Note: the PDK is modified. The flow below ran on IHP SG13G2 with a modified .lib file, in which the cells' delays, pin capacitances and power were randomly rescaled. The results are therefore not those of the original IHP SG13G2. The other PDK files (.lef, .gds, wire RC) are unchanged.

[config.mk]
export PLATFORM = ihp-sg13g2
export DESIGN_NAME = pipe_stage_buf
export DESIGN_NICKNAME = d
export VERILOG_FILES = /design/src/rtl/pipe_stage_buf.sv
export SDC_FILE = /design/constraint.sdc
export NUM_CORES = 1
export LEC_CHECK = 0
export ABC_CLOCK_PERIOD_IN_PS = 5630
export BUFFER_PORTS_ARGS = -buffer_cell sg13g2_buf_2
export CORE_UTILIZATION = 59
export CTS_BUF_LIST = sg13g2_buf_16
export CTS_CLUSTER_DIAMETER = 150
export DETAILED_ROUTE_END_ITERATION = 8
export LIB_FILES = /design/modified/sg13g2_stdcell_typ_1p20V_25C.lib
export PLACE_DENSITY = 0.88
export SYNTH_ARGS = -nofsm -noshare
export SYNTH_HDL_FRONTEND = slang
export SYNTH_SLANG_ARGS = --single-unit
export TNS_END_PERCENT = 20
[constraint.sdc]
create_clock -name clk_i -period 5.63 [get_ports clk_i]
set_clock_uncertainty 0.05 [all_clocks]
set_input_delay 0.8445 -clock clk_i [delete_from_list [all_inputs] [get_ports clk_i]]
set_output_delay 0.8445 -clock clk_i [all_outputs]
set_load 0.1 [all_outputs]
[src/rtl/pipe_stage_buf.sv]
// EX->MEM pipeline stage register with valid/ready handshake, flush and an optional skid entry.
// The head entry drives every output; control outputs are masked to zero whenever the head is empty.
module pipe_stage_buf #(
    parameter int DATA_W = 32,
    parameter int REG_W  = 5,
    parameter int WB_W   = 2,
    parameter int SKID   = 1
) (
    input  logic              clk_i,
    input  logic              rst_i,
    input  logic              flush_i,
    input  logic              in_valid_i,
    output logic              in_ready_o,
    input  logic [WB_W-1:0]   WB_i,
    input  logic [1:0]        MEM_i,
    input  logic [DATA_W-1:0] ALUOut_i,
    input  logic [DATA_W-1:0] RTData_i,
    input  logic [REG_W-1:0]  RD_i,
    output logic              out_valid_o,
    input  logic              out_ready_i,
    output logic [WB_W-1:0]   WB_o,
    output logic [DATA_W-1:0] ALUOut_o,
    output logic [DATA_W-1:0] RTData_o,
    output logic [REG_W-1:0]  RD_o,
    output logic              MemRead_o,
    output logic              MemWrite_o,
    output logic [1:0]        occupancy_o
);

    typedef struct packed {
        logic [WB_W-1:0]   wb;
        logic [1:0]        mem;
        logic [DATA_W-1:0] aluOut;
        logic [DATA_W-1:0] rtData;
        logic [REG_W-1:0]  rd;
    } entry_t;

    entry_t headEntry_q, headEntry_d;
    entry_t skidEntry_q, skidEntry_d;
    logic   headValid_q, headValid_d;
    logic   skidValid_q, skidValid_d;

    entry_t inEntry;
    logic   acceptIn;
    logic   releaseOut;

    assign inEntry    = '{wb: WB_i, mem: MEM_i, aluOut: ALUOut_i, rtData: RTData_i, rd: RD_i};
    // With the skid entry, ready comes straight from a flop so no combinational path reaches upstream.
    assign in_ready_o = (SKID != 0) ? ~skidValid_q : (~headValid_q | out_ready_i);
    assign acceptIn   = in_valid_i & in_ready_o;
    assign releaseOut = headValid_q & out_ready_i;

    always_comb begin
        headEntry_d = headEntry_q;
        headValid_d = headValid_q;
        skidEntry_d = skidEntry_q;
        skidValid_d = skidValid_q;

        if (SKID != 0) begin
            if (releaseOut && skidValid_q) begin
                headEntry_d = skidEntry_q;
                skidValid_d = 1'b0;
            end else if (acceptIn && (!headValid_q || releaseOut)) begin
                headEntry_d = inEntry;
                headValid_d = 1'b1;
            end else if (acceptIn) begin
                skidEntry_d = inEntry;
                skidValid_d = 1'b1;
            end else if (releaseOut) begin
                headValid_d = 1'b0;
            end
        end else begin
            if (acceptIn) begin
                headEntry_d = inEntry;
                headValid_d = 1'b1;
            end else if (releaseOut) begin
                headValid_d = 1'b0;
            end
        end

        // Flush drops any same-cycle accept and leaves the data fields untouched.
        if (flush_i) begin
            headEntry_d = headEntry_q;
            skidEntry_d = skidEntry_q;
            headValid_d = 1'b0;
            skidValid_d = 1'b0;
        end
    end

    always_ff @(posedge clk_i or posedge rst_i) begin
        if (rst_i) begin
            headEntry_q <= '0;
            skidEntry_q <= '0;
            headValid_q <= 1'b0;
            skidValid_q <= 1'b0;
        end else begin
            headEntry_q <= headEntry_d;
            skidEntry_q <= skidEntry_d;
            headValid_q <= headValid_d;
            skidValid_q <= skidValid_d;
        end
    end

    assign out_valid_o = headValid_q;
    assign WB_o        = headValid_q ? headEntry_q.wb : '0;
    assign MemRead_o   = headEntry_q.mem[0] & headValid_q;
    assign MemWrite_o  = headEntry_q.mem[1] & headValid_q;
    assign ALUOut_o    = headEntry_q.aluOut;
    assign RTData_o    = headEntry_q.rtData;
    assign RD_o        = headEntry_q.rd;
    assign occupancy_o = {1'b0, headValid_q} + {1'b0, skidValid_q};

endmodule

[ihp-sg13g2_excerpts/config.mk]
# Excerpt of ihp-sg13g2/config.mk
# A value set with ?= is a default, which the design's own settings replace.
export DONT_USE_CELLS += \
sg13g2_lgcp_1 \
sg13g2_sighold \
sg13g2_slgcp_1 \
sg13g2_dfrbp_2
export MIN_ROUTING_LAYER    ?= Metal2
export MAX_ROUTING_LAYER    ?= Metal5
[ihp-sg13g2_excerpts/tech.lef]
# Excerpt of ihp-sg13g2/lef/sg13g2_tech.lef
LAYER Metal1
  TYPE ROUTING ;
  DIRECTION HORIZONTAL ;
  PITCH 0.42 ;
  WIDTH 0.16 ;
END Metal1
LAYER Metal2
  TYPE ROUTING ;
  DIRECTION VERTICAL ;
  PITCH 0.48 ;
  WIDTH 0.20 ;
END Metal2
LAYER Metal3
  TYPE ROUTING ;
  DIRECTION HORIZONTAL ;
  PITCH 0.42 ;
  WIDTH 0.20 ;
END Metal3
LAYER Metal4
  TYPE ROUTING ;
  DIRECTION VERTICAL ;
  PITCH 0.48 ;
  WIDTH 0.20 ;
END Metal4
LAYER Metal5
  TYPE ROUTING ;
  DIRECTION HORIZONTAL ;
  PITCH 0.42 ;
  WIDTH 0.20 ;
END Metal5
# Excerpt of ihp-sg13g2/lef/sg13g2_stdcell.lef
SITE CoreSite
  CLASS CORE ;
  SIZE 0.48 BY 3.78 ;
END CoreSite
[ihp-sg13g2_excerpts/setRC.tcl]
# Excerpt of ihp-sg13g2/setRC.tcl
# kohm/um and pF/um, for estimates until the routed wires are extracted.
set_layer_rc -layer Metal2 -resistance 2.53519E-03 -capacitance 1.69121E-04
set_layer_rc -layer Metal3 -resistance 1.54329E-03 -capacitance 1.82832E-04
set_layer_rc -layer Metal4 -resistance 6.31424E-04 -capacitance 1.66454E-04
set_layer_rc -layer Metal5 -resistance 6.84051E-04 -capacitance 8.57431E-05
set_wire_rc -signal -resistance 2.07259E-03 -capacitance 1.73072E-04
set_wire_rc -clock -resistance 2.48603E-03 -capacitance 1.44812E-04
[ihp-sg13g2_excerpts/modified/cells.lib]
/* Modified .lib (not the original IHP SG13G2 values) */
/* An excerpt, not the whole library; the values are the modified ones that the flow read. Cells:
   for some kinds of gate, the type with the most instances after synthesis of run 1. It also covers
   part of the worst setup path after layout of run 1. Some of that path's arcs have their delay
   table, with only the index points near the path's slews and loads. Where several tables fit an
   arc's edges, the slowest sets its delay; tables that set no delay on this path are left out. The
   other tables are samples, cut to their first index points. Everything else is left out. */
/* /design/modified/sg13g2_stdcell_typ_1p20V_25C.lib (modified) */
library (sg13g2_stdcell_typ_1p20V_25C) {
  delay_model : table_lookup;
  capacitive_load_unit (1,pf);
  leakage_power_unit : "1pW";
  time_unit : "1ns";
  voltage_unit : "1V";
  input_threshold_pct_fall : 50;
  input_threshold_pct_rise : 50;
  nom_voltage : 1.2;
  output_threshold_pct_fall : 50;
  output_threshold_pct_rise : 50;
  slew_lower_threshold_pct_fall : 20;
  slew_lower_threshold_pct_rise : 20;
  slew_upper_threshold_pct_fall : 80;
  slew_upper_threshold_pct_rise : 80;
  power_lut_template (POWER_7x7ds1) {
    variable_1 : input_transition_time;
    variable_2 : total_output_net_capacitance;
  }
  lu_table_template (TIMING_DELAY_7x7ds1) {
    variable_1 : input_net_transition;
    variable_2 : total_output_net_capacitance;
  }
  power_lut_template (passive_POWER_7x1ds1) {
    variable_1 : input_transition_time;
  }
  cell (sg13g2_a21oi_1) {
    area : 9.072;
    cell_leakage_power : 115.622;
    pin (Y) {
      direction : "output";
      function : "!((A1*A2)+B1)";
      max_capacitance : 0.3;
      timing () {
        related_pin : "A1";
        timing_sense : negative_unate;
        timing_type : combinational;
        cell_rise (TIMING_DELAY_7x7ds1) {
          index_1 ("0.0186, 0.0966, 0.174");
          index_2 ("0.001, 0.0234");
          values ( \
            "0.0567613, 0.216231", \
            "0.0879038, 0.255506", \
            "0.104951, 0.288527" \
          );
        }
      }
    }
    pin (A1) {
      direction : "input";
      capacitance : 0.00265225;
    }
    pin (A2) {
      direction : "input";
      capacitance : 0.00268355;
    }
    pin (B1) {
      direction : "input";
      capacitance : 0.0025329;
    }
  }
  cell (sg13g2_and2_1) {
    area : 9.072;
    cell_leakage_power : 161.004;
    pin (X) {
      direction : "output";
      function : "(A*B)";
      max_capacitance : 0.3;
      timing () {
        related_pin : "A";
        timing_sense : positive_unate;
        timing_type : combinational;
        cell_rise (TIMING_DELAY_7x7ds1) {
          index_1 ("0.0186, 0.0966, 0.174");
          index_2 ("0.001, 0.0234, 0.039");
          values ( \
            "0.0729272, 0.14859, 0.196664", \
            "0.108336, 0.18507, 0.233059", \
            "0.131572, 0.209215, 0.257453" \
          );
        }
      }
    }
    pin (A) {
      direction : "input";
      capacitance : 0.00213575;
    }
    pin (B) {
      direction : "input";
      capacitance : 0.00213034;
    }
  }
  cell (sg13g2_buf_1) {
    area : 7.2576;
    cell_leakage_power : 204.086;
    pin (X) {
      direction : "output";
      function : "A";
      max_capacitance : 0.3;
      timing () {
        related_pin : "A";
        timing_sense : positive_unate;
        timing_type : combinational;
        cell_rise (TIMING_DELAY_7x7ds1) {
          index_1 ("0.0966, 0.174, 0.3294");
          index_2 ("0.001, 0.0234, 0.039, 0.0648");
          values ( \
            "0.0788256, 0.141767, 0.183231, 0.251455", \
            "0.0985986, 0.16224, 0.203626, 0.271965", \
            "0.126263, 0.192569, 0.233877, 0.301907" \
          );
        }
      }
      internal_power () {
        related_pin : "A";
        rise_power (POWER_7x7ds1) {
          index_1 ("0.0186, 0.0966, 0.174");
          index_2 ("0.001, 0.0234, 0.039");
          values ( \
            "0.00897164, 0.00961534, 0.00959881", \
            "0.00854559, 0.0090732, 0.00919378", \
            "0.00860523, 0.00899228, 0.00900582" \
          );
        }
      }
    }
    pin (A) {
      direction : "input";
      capacitance : 0.00224076;
    }
  }
  cell (sg13g2_buf_2) {
    area : 9.072;
    pin (X) {
      direction : "output";
      function : "A";
      max_capacitance : 0.6;
      timing () {
        related_pin : "A";
        timing_sense : positive_unate;
        timing_type : combinational;
        cell_fall (TIMING_DELAY_7x7ds1) {
          index_1 ("0.0186, 0.0966, 0.174");
          index_2 ("0.001, 0.0468");
          values ( \
            "0.0579953, 0.11644", \
            "0.0924623, 0.152142", \
            "0.115123, 0.176612" \
          );
        }
      }
    }
    pin (A) {
      direction : "input";
      capacitance : 0.00259307;
    }
  }
  cell (sg13g2_dfrbpq_1) {
    area : 48.9888;
    cell_leakage_power : 1010.82;
    pin (Q) {
      direction : "output";
      function : "IQ";
      max_capacitance : 0.3;
      timing () {
        related_pin : "CLK";
        timing_sense : non_unate;
        timing_type : rising_edge;
        cell_rise (TIMING_DELAY_7x7ds1) {
          index_1 ("0.0186, 0.0966, 0.174");
          index_2 ("0.001, 0.0234, 0.039");
          values ( \
            "0.19539, 0.276945, 0.33109", \
            "0.242354, 0.324627, 0.378918", \
            "0.27444, 0.356563, 0.410839" \
          );
        }
      }
    }
    pin (CLK) {
      direction : "input";
      capacitance : 0.00232653;
      internal_power () {
        rise_power (passive_POWER_7x1ds1) {
          index_1 ("0.0186, 0.0966, 0.174");
          values ( \
            "0.0180063, 0.0173766, 0.0174196" \
          );
        }
      }
    }
    pin (D) {
      direction : "input";
      capacitance : 0.00119248;
    }
    pin (RESET_B) {
      direction : "input";
      capacitance : 0.00427279;
    }
    ff (IQ,IQN) {
      clear : "RESET_B'";
      clocked_on : "CLK";
      next_state : "D";
    }
  }
  cell (sg13g2_inv_1) {
    area : 5.4432;
    cell_leakage_power : 68.6735;
    pin (Y) {
      direction : "output";
      function : "!(A)";
      max_capacitance : 0.3;
      timing () {
        related_pin : "A";
        timing_sense : negative_unate;
        timing_type : combinational;
        cell_rise (TIMING_DELAY_7x7ds1) {
          index_1 ("0.0186, 0.0966");
          index_2 ("0.001, 0.0234, 0.039");
          values ( \
            "0.0201534, 0.083199, 0.125574", \
            "0.0390367, 0.124831, 0.168895" \
          );
        }
      }
    }
    pin (A) {
      direction : "input";
      capacitance : 0.00235131;
    }
  }
  cell (sg13g2_mux2_1) {
    area : 18.144;
    cell_leakage_power : 305.46;
    pin (X) {
      direction : "output";
      function : "(!S*A0)+(S*A1)";
      max_capacitance : 0.3;
      timing () {
        related_pin : "S";
        timing_sense : negative_unate;
        timing_type : combinational;
        when : "(A0 * !A1)";
        cell_fall (TIMING_DELAY_7x7ds1) {
          index_1 ("0.174, 0.3294");
          index_2 ("0.001, 0.0234, 0.039");
          values ( \
            "0.202929, 0.272111, 0.310329", \
            "0.234971, 0.304251, 0.342364" \
          );
        }
      }
      internal_power () {
        related_pin : "S";
        rise_power (POWER_7x7ds1) {
          index_1 ("0.0186, 0.0966, 0.174");
          index_2 ("0.001, 0.0234");
          values ( \
            "0.0149767, 0.0156047", \
            "0.014826, 0.0154221", \
            "0.0147745, 0.0152538" \
          );
        }
      }
    }
    pin (A0) {
      direction : "input";
      capacitance : 0.00269713;
    }
    pin (A1) {
      direction : "input";
      capacitance : 0.00279807;
    }
    pin (S) {
      direction : "input";
      capacitance : 0.0048988;
    }
  }
  cell (sg13g2_nand2b_1) {
    area : 9.072;
    cell_leakage_power : 155.628;
    pin (Y) {
      direction : "output";
      function : "!(!A_N*B)";
      max_capacitance : 0.3;
      timing () {
        related_pin : "A_N";
        timing_sense : positive_unate;
        timing_type : combinational;
        cell_fall (TIMING_DELAY_7x7ds1) {
          index_1 ("0.0186, 0.0966, 0.174");
          index_2 ("0.001, 0.0234");
          values ( \
            "0.0419757, 0.10632", \
            "0.0635549, 0.128296", \
            "0.0769428, 0.141883" \
          );
        }
      }
    }
    pin (A_N) {
      direction : "input";
      capacitance : 0.00186101;
    }
    pin (B) {
      direction : "input";
      capacitance : 0.00251106;
    }
  }
  cell (sg13g2_nor3_2) {
    area : 16.3296;
    cell_leakage_power : 207.995;
    pin (Y) {
      direction : "output";
      function : "!(A+B+C)";
      max_capacitance : 0.6;
      timing () {
        related_pin : "C";
        timing_sense : negative_unate;
        timing_type : combinational;
        cell_rise (TIMING_DELAY_7x7ds1) {
          index_1 ("0.0186, 0.0966");
          index_2 ("0.001, 0.0468");
          values ( \
            "0.0462979, 0.253526", \
            "0.0695274, 0.282839" \
          );
        }
      }
    }
    pin (A) {
      direction : "input";
      capacitance : 0.0056445;
    }
    pin (B) {
      direction : "input";
      capacitance : 0.00563676;
    }
    pin (C) {
      direction : "input";
      capacitance : 0.00546041;
    }
  }
  cell (sg13g2_o21ai_1) {
    area : 9.072;
    cell_leakage_power : 271.01;
    pin (Y) {
      direction : "output";
      function : "!((A1+A2)*B1)";
      max_capacitance : 0.3;
      timing () {
        related_pin : "A1";
        timing_sense : negative_unate;
        timing_type : combinational;
        cell_rise (TIMING_DELAY_7x7ds1) {
          index_1 ("0.0186, 0.0966");
          index_2 ("0.001, 0.0234, 0.039");
          values ( \
            "0.0507995, 0.169957, 0.251548", \
            "0.0724647, 0.194584, 0.276391" \
          );
        }
      }
    }
    pin (A1) {
      direction : "input";
      capacitance : 0.00289953;
    }
    pin (A2) {
      direction : "input";
      capacitance : 0.00287292;
    }
    pin (B1) {
      direction : "input";
      capacitance : 0.00276028;
    }
  }
  cell (sg13g2_xor2_1) {
    area : 14.5152;
    cell_leakage_power : 225.477;
    pin (X) {
      direction : "output";
      function : "(A^B)";
      max_capacitance : 0.3;
      timing () {
        related_pin : "A";
        timing_sense : non_unate;
        timing_type : combinational;
        cell_rise (TIMING_DELAY_7x7ds1) {
          index_1 ("0.0186, 0.0966, 0.174");
          index_2 ("0.001, 0.0234, 0.039");
          values ( \
            "0.0593135, 0.192574, 0.283843", \
            "0.088213, 0.226005, 0.317571", \
            "0.105899, 0.254146, 0.346479" \
          );
        }
      }
    }
    pin (A) {
      direction : "input";
      capacitance : 0.00436641;
    }
    pin (B) {
      direction : "input";
      capacitance : 0.00390306;
    }
  }
}
(results with the modified .lib)
# The excerpt's cells in the synthesized netlist of run 1
# cell_type count area_um2
set synth_cell_usage {}
lappend synth_cell_usage {mux2_1 220 3991.7}
lappend synth_cell_usage {dfrbpq_1 148 7250.3}
lappend synth_cell_usage {buf_1 69 500.8}
lappend synth_cell_usage {and2_1 5 45.4}
lappend synth_cell_usage {buf_2 3 27.2}
lappend synth_cell_usage {nand2b_1 3 27.2}
lappend synth_cell_usage {inv_1 3 16.3}
lappend synth_cell_usage {nor3_2 1 16.3}
lappend synth_cell_usage {xor2_1 1 14.5}
lappend synth_cell_usage {a21oi_1 1 9.1}
lappend synth_cell_usage {o21ai_1 1 9.1}
lappend synth_cell_usage {{types not in the excerpt (3)} 27 600.6}
lappend synth_cell_usage {total 482 12508.5}

# Cell delays on the worst setup path of the routed design of run 1
# Loads are pin plus wire capacitance. Wire resistance can move a delay away from a plain table lookup.
dict set report layout_launch {
  path_kind {input-to-reg}
  input_arrival_ns 0.8445
}
# cell_type arc edge_in_out wire_delay_in_ns input_slew_ns load_pF cell_delay_ns
set layout_path_arcs {}
lappend layout_path_arcs {buf_2 A->X fall->fall 0.0002 0.0004 0.0122 0.0640}
lappend layout_path_arcs {nand2b_1 A_N->Y fall->fall 0.0002 0.0288 0.0115 0.0749}
lappend layout_path_arcs {nor3_2 C->Y fall->rise 0.0001 0.0611 0.0279 0.1822}
lappend layout_path_arcs {buf_1 A->X rise->rise 0.0002 0.2046 0.0298 0.1849}
lappend layout_path_arcs {buf_1 A->X rise->rise 0.0006 0.1218 0.0450 0.2053}
lappend layout_path_arcs {buf_1 A->X rise->rise 0.0006 0.1787 0.0485 0.2294}
lappend layout_path_arcs {buf_1 A->X rise->rise 0.0006 0.1925 0.0491 0.2337}
lappend layout_path_arcs {buf_1 A->X rise->rise 0.0003 0.1947 0.0528 0.2438}
lappend layout_path_arcs {mux2_1 S->X rise->fall 0.0005 0.2087 0.0046 0.2212}
dict set report layout_path_end {
  arrival_time_ns 2.4874
  required_time_ns 5.6911
  path_slack_ns 3.2037
}

(results with the modified .lib)
==> reports/results.ini, run 1 <==
[worst_setup_path]
cp_slowest_cell = buf_1
crit_chain = buf_2, nand2b_1, nor3_2, buf_1, buf_1, buf_1, buf_1, buf_1, mux2_1
cp.required_ps = 5690
crit_family = buffers and inverters
start_kind = input port
crit_type = input port to flop
slowest_delay_ps = 240
cp-end-kind = flop
crit_arrival_ps = 2490
crit_buf_inv = 6
cp_max_fo = 8
crit_top_cell = buf_1

[synth]
ys_warn_count = 1
yosysSeqAreaShare_pct = 58.0
netlist_area_um2 = 12500
avgSynthCellArea_um2 = 26.0
synth_area_leaders = dfrbpq_1 58%, mux2_1 32%, buf_8 4.5%, buf_1 4.0%, and2_1 0.36%
synth_cells = 482
ys_seq_elements = 148
synth_area_leader_cell = dfrbpq_1
netlist.area_leader.share_pct = 58.0
syn-num-nets = 560
synth_cell_types = 14

[sta]
fmax_ghz = 0.412
setup_violations = 0
slew_headroom_pct = 88.8
finalSetupTns_ps = 0
slew_violations = 0
worst_pin_slew_ps = 280
rsz0062_at_grt = false
drv_fanout = 1
hold_viol = 0
min_period_ps = 2430
min_period_over_period_pct = 43.1

[power_and_ir_drop]
p_clk_share_pct = 39.4
switchingPower_w = 0.000947
p_seq_share_pct = 47.8
combPwrFrac_pct = 12.8
power_leakage_nw = 738
power.density_nw_per_um2 = 392
p_int_w = 0.00513
switching_share_pct = 15.6
vdd_drop_max_mv = 3.20

[routing]
drt-wirelength-per-cell_um = 34.1
num_vias = 4026
wl_metal2_um = 13000
drt-initial-drc-count = 193
ant_nets = 0
drc = 0
first_pass_iters = 4
via_per_inst = 6.12
routed_wl_um = 22400
metal4_length_um = 230
wl_metal3_um = 9200

[place]
dp.final_hpwl_um = 16400
place_congestion = 0.551
placed_area_um2 = 13200
port_buffers = 154

[grt]
track_usage_pct = 9.26
grt_max_degree = 17
grt_pass1_vias = 4476
antenna_found_initial = 0
overflow = 0
grt_pass1_wl_um = 34100

[clock_tree]
post-cts-setup-buffer-count = 0
path_clk_slew_ps = 20
htree_levels = 5
clockRootBuffer = buf_16
cts.sinks = 148
numCtsBuffers = 49
cts-resized-gates = 0
ctsHoldBuffers = 0
cts_buffer_depth = 3
tritoncts = built
clock_latency_ps = 260

[finish]
multi_input_comb_area_um2 = 4150
layout_common_cells = 220 x mux2_1, 154 x buf_2, 148 x dfrbpq_1
num-nets-final = 726
drive_above_1_share_pct = 31.0
regArea_um2 = 7250
design_area_um2 = 15500
layout_commonest_cell = mux2_1
insertedDiodeCount = 0
syn2layout_area_growth_pct = 24.0
fillers = 749

[floorplanning]
tap_cells = 0
start_util_pct = 60.1
die_w_um = 181
coreArea_um2 = 20800
dieArea_um2 = 32600
die_height_um = 181
io_pins = 155
row_count = 38

[outcome]
violations = fanout limit
status = finished with violations

[hold_path]
hp-class = flop to flop

[flow_run]
cap_viol_max_count = 0

==> cells in the mapped netlist, drive strengths merged <==
cell	instances
xor2	1
nor3	1
and2	5
buf	96
nand3	1
o21ai	1
nand2b	3
a21oi	1
nand3b	2
dfrbpq	148
inv	3
mux2	220
==> power by group through the flow <==
stage	clock [W]	sequential (W)	combinational, W
5_1_grt	0.00246	0.00292	0.000805
3_3_place_gp	0	0.00290	0.000764
2_1_floorplan	0	0.00289	0.000675
6_report	0.00240	0.00290	0.000779
4_1_cts	0.00240	0.00290	0.000783
3_5_place_dp	0	0.00291	0.000777
==> flip-flops by register name, indices dropped and copies added (netlist names) <==
register and cells:
skidEntry_q 73, ALUOut_o 32, RTData_o 32, RD_o 5
headEntry_q 4, out_valid_o 1, skidValid_q 1
==> stage by stage <==
step | hold WS [ps] | setup slack (ps) | total power [W] | cells | utilization [%]
3_5_place_dp | 317 | 2950 | 0.00369 | 597 | 63.5
4_1_cts | 324 | 3200 | 0.00609 | 658 | 74.5
6_report | 322 | 3200 | 0.00608 | 658 | 74.5
3_3_place_gp | 315 | 3090 | 0.00367 | 597 | 63.5
5_1_grt | 334 | 3050 | 0.00618 | 658 | 74.5
2_1_floorplan | 302 | 2300 | 0.00357 | 482 | -
==> cell type report <==
class	instances	area share, %
inverters	3	0.105
multi-input cells	235	26.7
flip-flops and latches	148	46.7
clock buffers	49	14.3
repair buffers	211	11.7
clock inverters	12	0.421
==> kinds of logic after synthesis <==
| kind of cell | Yosys count | synth area share, % |
|---|---|---|
| multiplexers | 220 | 31.9 |
| flip-flops | 148 | 58.0 |
| buffers and inverters | 99 | 8.88 |
| AND/OR/NAND/NOR | 12 | 0.986 |
| AO/OA/AOI/OAI | 2 | 0.145 |
| XOR/XNOR | 1 | 0.116 |
==> layer usage <==
layer	vias up	part of all wire [%]	global-route usage [%]
Metal1	2081	-	-
Metal2	1910	58	24.9
Metal3	35	41	13.5
Metal4	0	1.0	0.0410
Metal5	-	0	0
==> worst paths after layout <==
kind | cells after the start | slack, ps | start | endpoint
hold reg to reg | 1 | 320 | ALUOut_o[5] | ALUOut_o[5]
setup reg to reg | 8 | 3520 | skidValid_q | skidEntry_q[30]
setup / recovery | 9 | 3200 | out_ready_i | skidEntry_q[30]
hold / removal | 1 | 320 | ALUOut_o[5] | ALUOut_o[5]
max in group asynchronous | 7 | 3560 | rst_i | RD_o[2]
min in group asynchronous | 2 | 830 | rst_i | RTData_o[7]
No activity file was read; power rests on OpenSTA's default activity.
==> run 2: changes to the inputs <==
--- a/config.mk
+++ b/config.mk
@@ -5,14 +5,14 @@
 export SDC_FILE = /design/constraint.sdc
 export NUM_CORES = 1
 export LEC_CHECK = 0
-export ABC_CLOCK_PERIOD_IN_PS = 5630
+export ABC_CLOCK_PERIOD_IN_PS = 2390
 export BUFFER_PORTS_ARGS = -buffer_cell sg13g2_buf_2
-export CORE_UTILIZATION = 59
+export CORE_UTILIZATION = 55
 export CTS_BUF_LIST = sg13g2_buf_16
 export CTS_CLUSTER_DIAMETER = 150
 export DETAILED_ROUTE_END_ITERATION = 8
 export LIB_FILES = /design/modified/sg13g2_stdcell_typ_1p20V_25C.lib
-export PLACE_DENSITY = 0.88
+export PLACE_DENSITY = 0.83
 export SYNTH_ARGS = -nofsm -noshare
 export SYNTH_HDL_FRONTEND = slang
 export SYNTH_SLANG_ARGS = --single-unit
==> constraint.sdc (replaced) <==
create_clock -name clk_i -period 2.39 [get_ports clk_i]
set_clock_uncertainty 0.05 [all_clocks]
set_input_delay 0.3585 -clock clk_i [delete_from_list [all_inputs] [get_ports clk_i]]
set_output_delay 0.3585 -clock clk_i [all_outputs]
set_load 0.1 [all_outputs]
(results with the modified .lib)
==> run 2 against run 1 <==
Effect of this change: largest power group unchanged; sequential cell count unchanged; setup slack got worse by 2300 ps; global-route usage decreased by 0.63 points; via count decreased by 1.1%; cell count increased by 0.61%; clock power increased by 140%; the flow still finishes with violations (fanout limit); power increased by 140%; first-iteration DRC count decreased by 8.3%; die area increased by 5.8%; worst hold slack got worse by 110 ps; wire length decreased by 3.0%.
==> reports/results.ini, run 2 (synthesis results as in run 1) <==
[outcome]
status = finished with violations
violations = fanout limit

[hold_path]
hp-class = input port to flop

[grt]
grt_max_degree = 17
antenna_found_initial = 0
track_usage_pct = 8.63
grt_pass1_vias = 4574
grt_pass1_wl_um = 33500
overflow = 0

[routing]
via_per_inst = 6.02
first_pass_iters = 4
routed_wl_um = 21800
num_vias = 3983
drc = 0
drt-initial-drc-count = 177
ant_nets = 0
drt-wirelength-per-cell_um = 32.9

[floorplanning]
tap_cells = 0
die_height_um = 186
coreArea_um2 = 22100
io_pins = 155
die_w_um = 186
start_util_pct = 56.5
row_count = 39
dieArea_um2 = 34500

[power_and_ir_drop]
p_clk_share_pct = 39.5
p_seq_share_pct = 47.8
combPwrFrac_pct = 12.8
vdd_drop_max_mv = 10.6
switchingPower_w = 0.00221
total_power_w = 0.0143
power.density_nw_per_um2 = 919
switching_share_pct = 15.4
power_leakage_nw = 836
p_int_w = 0.0121

[finish]
final_cells = 662
largest_register = skidEntry_q
layout_commonest_cell = mux2_1
num-nets-final = 730
largest_reg_flops = 73
layout_common_cells = 220 x mux2_1, 157 x buf_2, 148 x dfrbpq_1
drive_above_1_share_pct = 31.4
design_area_um2 = 15500
syn2layout_area_growth_pct = 24.3
insertedDiodeCount = 0
fillers = 888

[clock_tree]
ctsHoldBuffers = 0
cts_buffer_depth = 3
tritoncts = built
post-cts-setup-buffer-count = 0
numCtsBuffers = 49
cts.sinks = 148
path_clk_slew_ps = 20
htree_levels = 5
cts-resized-gates = 0
clockRootBuffer = buf_16
clock_latency_ps = 260

[place]
placed_area_um2 = 13300
place_congestion = 0.550
pre_cts_slack_ps = 820
port_buffers = 154
dp_cells = 601
dp.final_hpwl_um = 16200

[sta]
rsz0062_at_grt = false
hold_viol = 0
setup_violations = 0
drv_fanout = 1
fmax_ghz = 0.655
min_period_ps = 1530
setup_ws_ps = 863
slew_headroom_pct = 90.5
finalSetupTns_ps = 0
slew_violations = 0
worst_pin_slew_ps = 238
min_period_over_period_pct = 63.9

[worst_setup_path]
crit_arrival_ps = 1590
cp.required_ps = 2450
crit_type = flop to flop
start_kind = flop
cp-end-kind = flop
cp_max_fo = 8

[flow_run]
cap_viol_max_count = 0

==> run 2: final timing paths <==
check | endpoint | cells past startpoint | start | slack, ps
min | out_valid_o | 2 | flush_i | 210
min in group asynchronous | skidEntry_q[37] | 3 | rst_i | 440
max reg2reg | ALUOut_o[4] | 5 | skidValid_q | 860
max in group asynchronous | skidEntry_q[52] | 5 | rst_i | 1290
min reg2reg | headEntry_q[71] | 1 | headEntry_q[71] | 320
max | ALUOut_o[4] | 5 | skidValid_q | 860
==> run 2: critical path, stage by stage, from the launching register on <==
cell and delay (ps):
dfrbpq_1 320, mux2_1 210, nand3b_1 90, buf_1 220
buf_1 250, mux2_1 220
==> run 2: stage by stage <==
| step | hold slack, ps | utilization, % |
|---|---|---|
| global route | 203 | 70.2 |
| detailed placement | 317 | 59.9 |
| global placement | 314 | 59.9 |
| finish | 208 | 70.2 |
| floorplan | 302 | - |
| CTS | 193 | 70.2 |
==> run 2: cell type report <==
| cell class | count | area, um2 | share of cell area, % |
|---|---|---|---|
| repair buffers | 215 | 1850 | 11.9 |
| clock buffers | 49 | 2220 | 14.3 |
| flip-flops and latches | 148 | 7250 | 46.6 |
| clock inverters | 12 | 65.3 | 0.420 |
| multi-input cells | 235 | 4150 | 26.7 |
| inverters | 3 | 18.1 | 0.117 |
==> run 2: power by group through the flow <==
| stage | sequential (W) | combinational, W | clock, W |
|---|---|---|---|
| 3_5_place_dp | 0.00685 | 0.00183 | 0 |
| 3_3_place_gp | 0.00683 | 0.00181 | 0 |
| 2_1_floorplan | 0.00678 | 0.00159 | 0 |
| 5_1_grt | 0.00687 | 0.00189 | 0.00579 |
| 6_report | 0.00682 | 0.00182 | 0.00564 |
| 4_1_cts | 0.00683 | 0.00184 | 0.00567 |
==> run 2: metal layers <==
metal / GRT usage [%] / wire, um / up-vias
Metal4: 0.117 / 237 / 0
Metal2: 21.5 / 11900 / 1849
Metal5: 0 / 0 / -
Metal3: 13.7 / 9590 / 31
Metal1: - / - / 2103
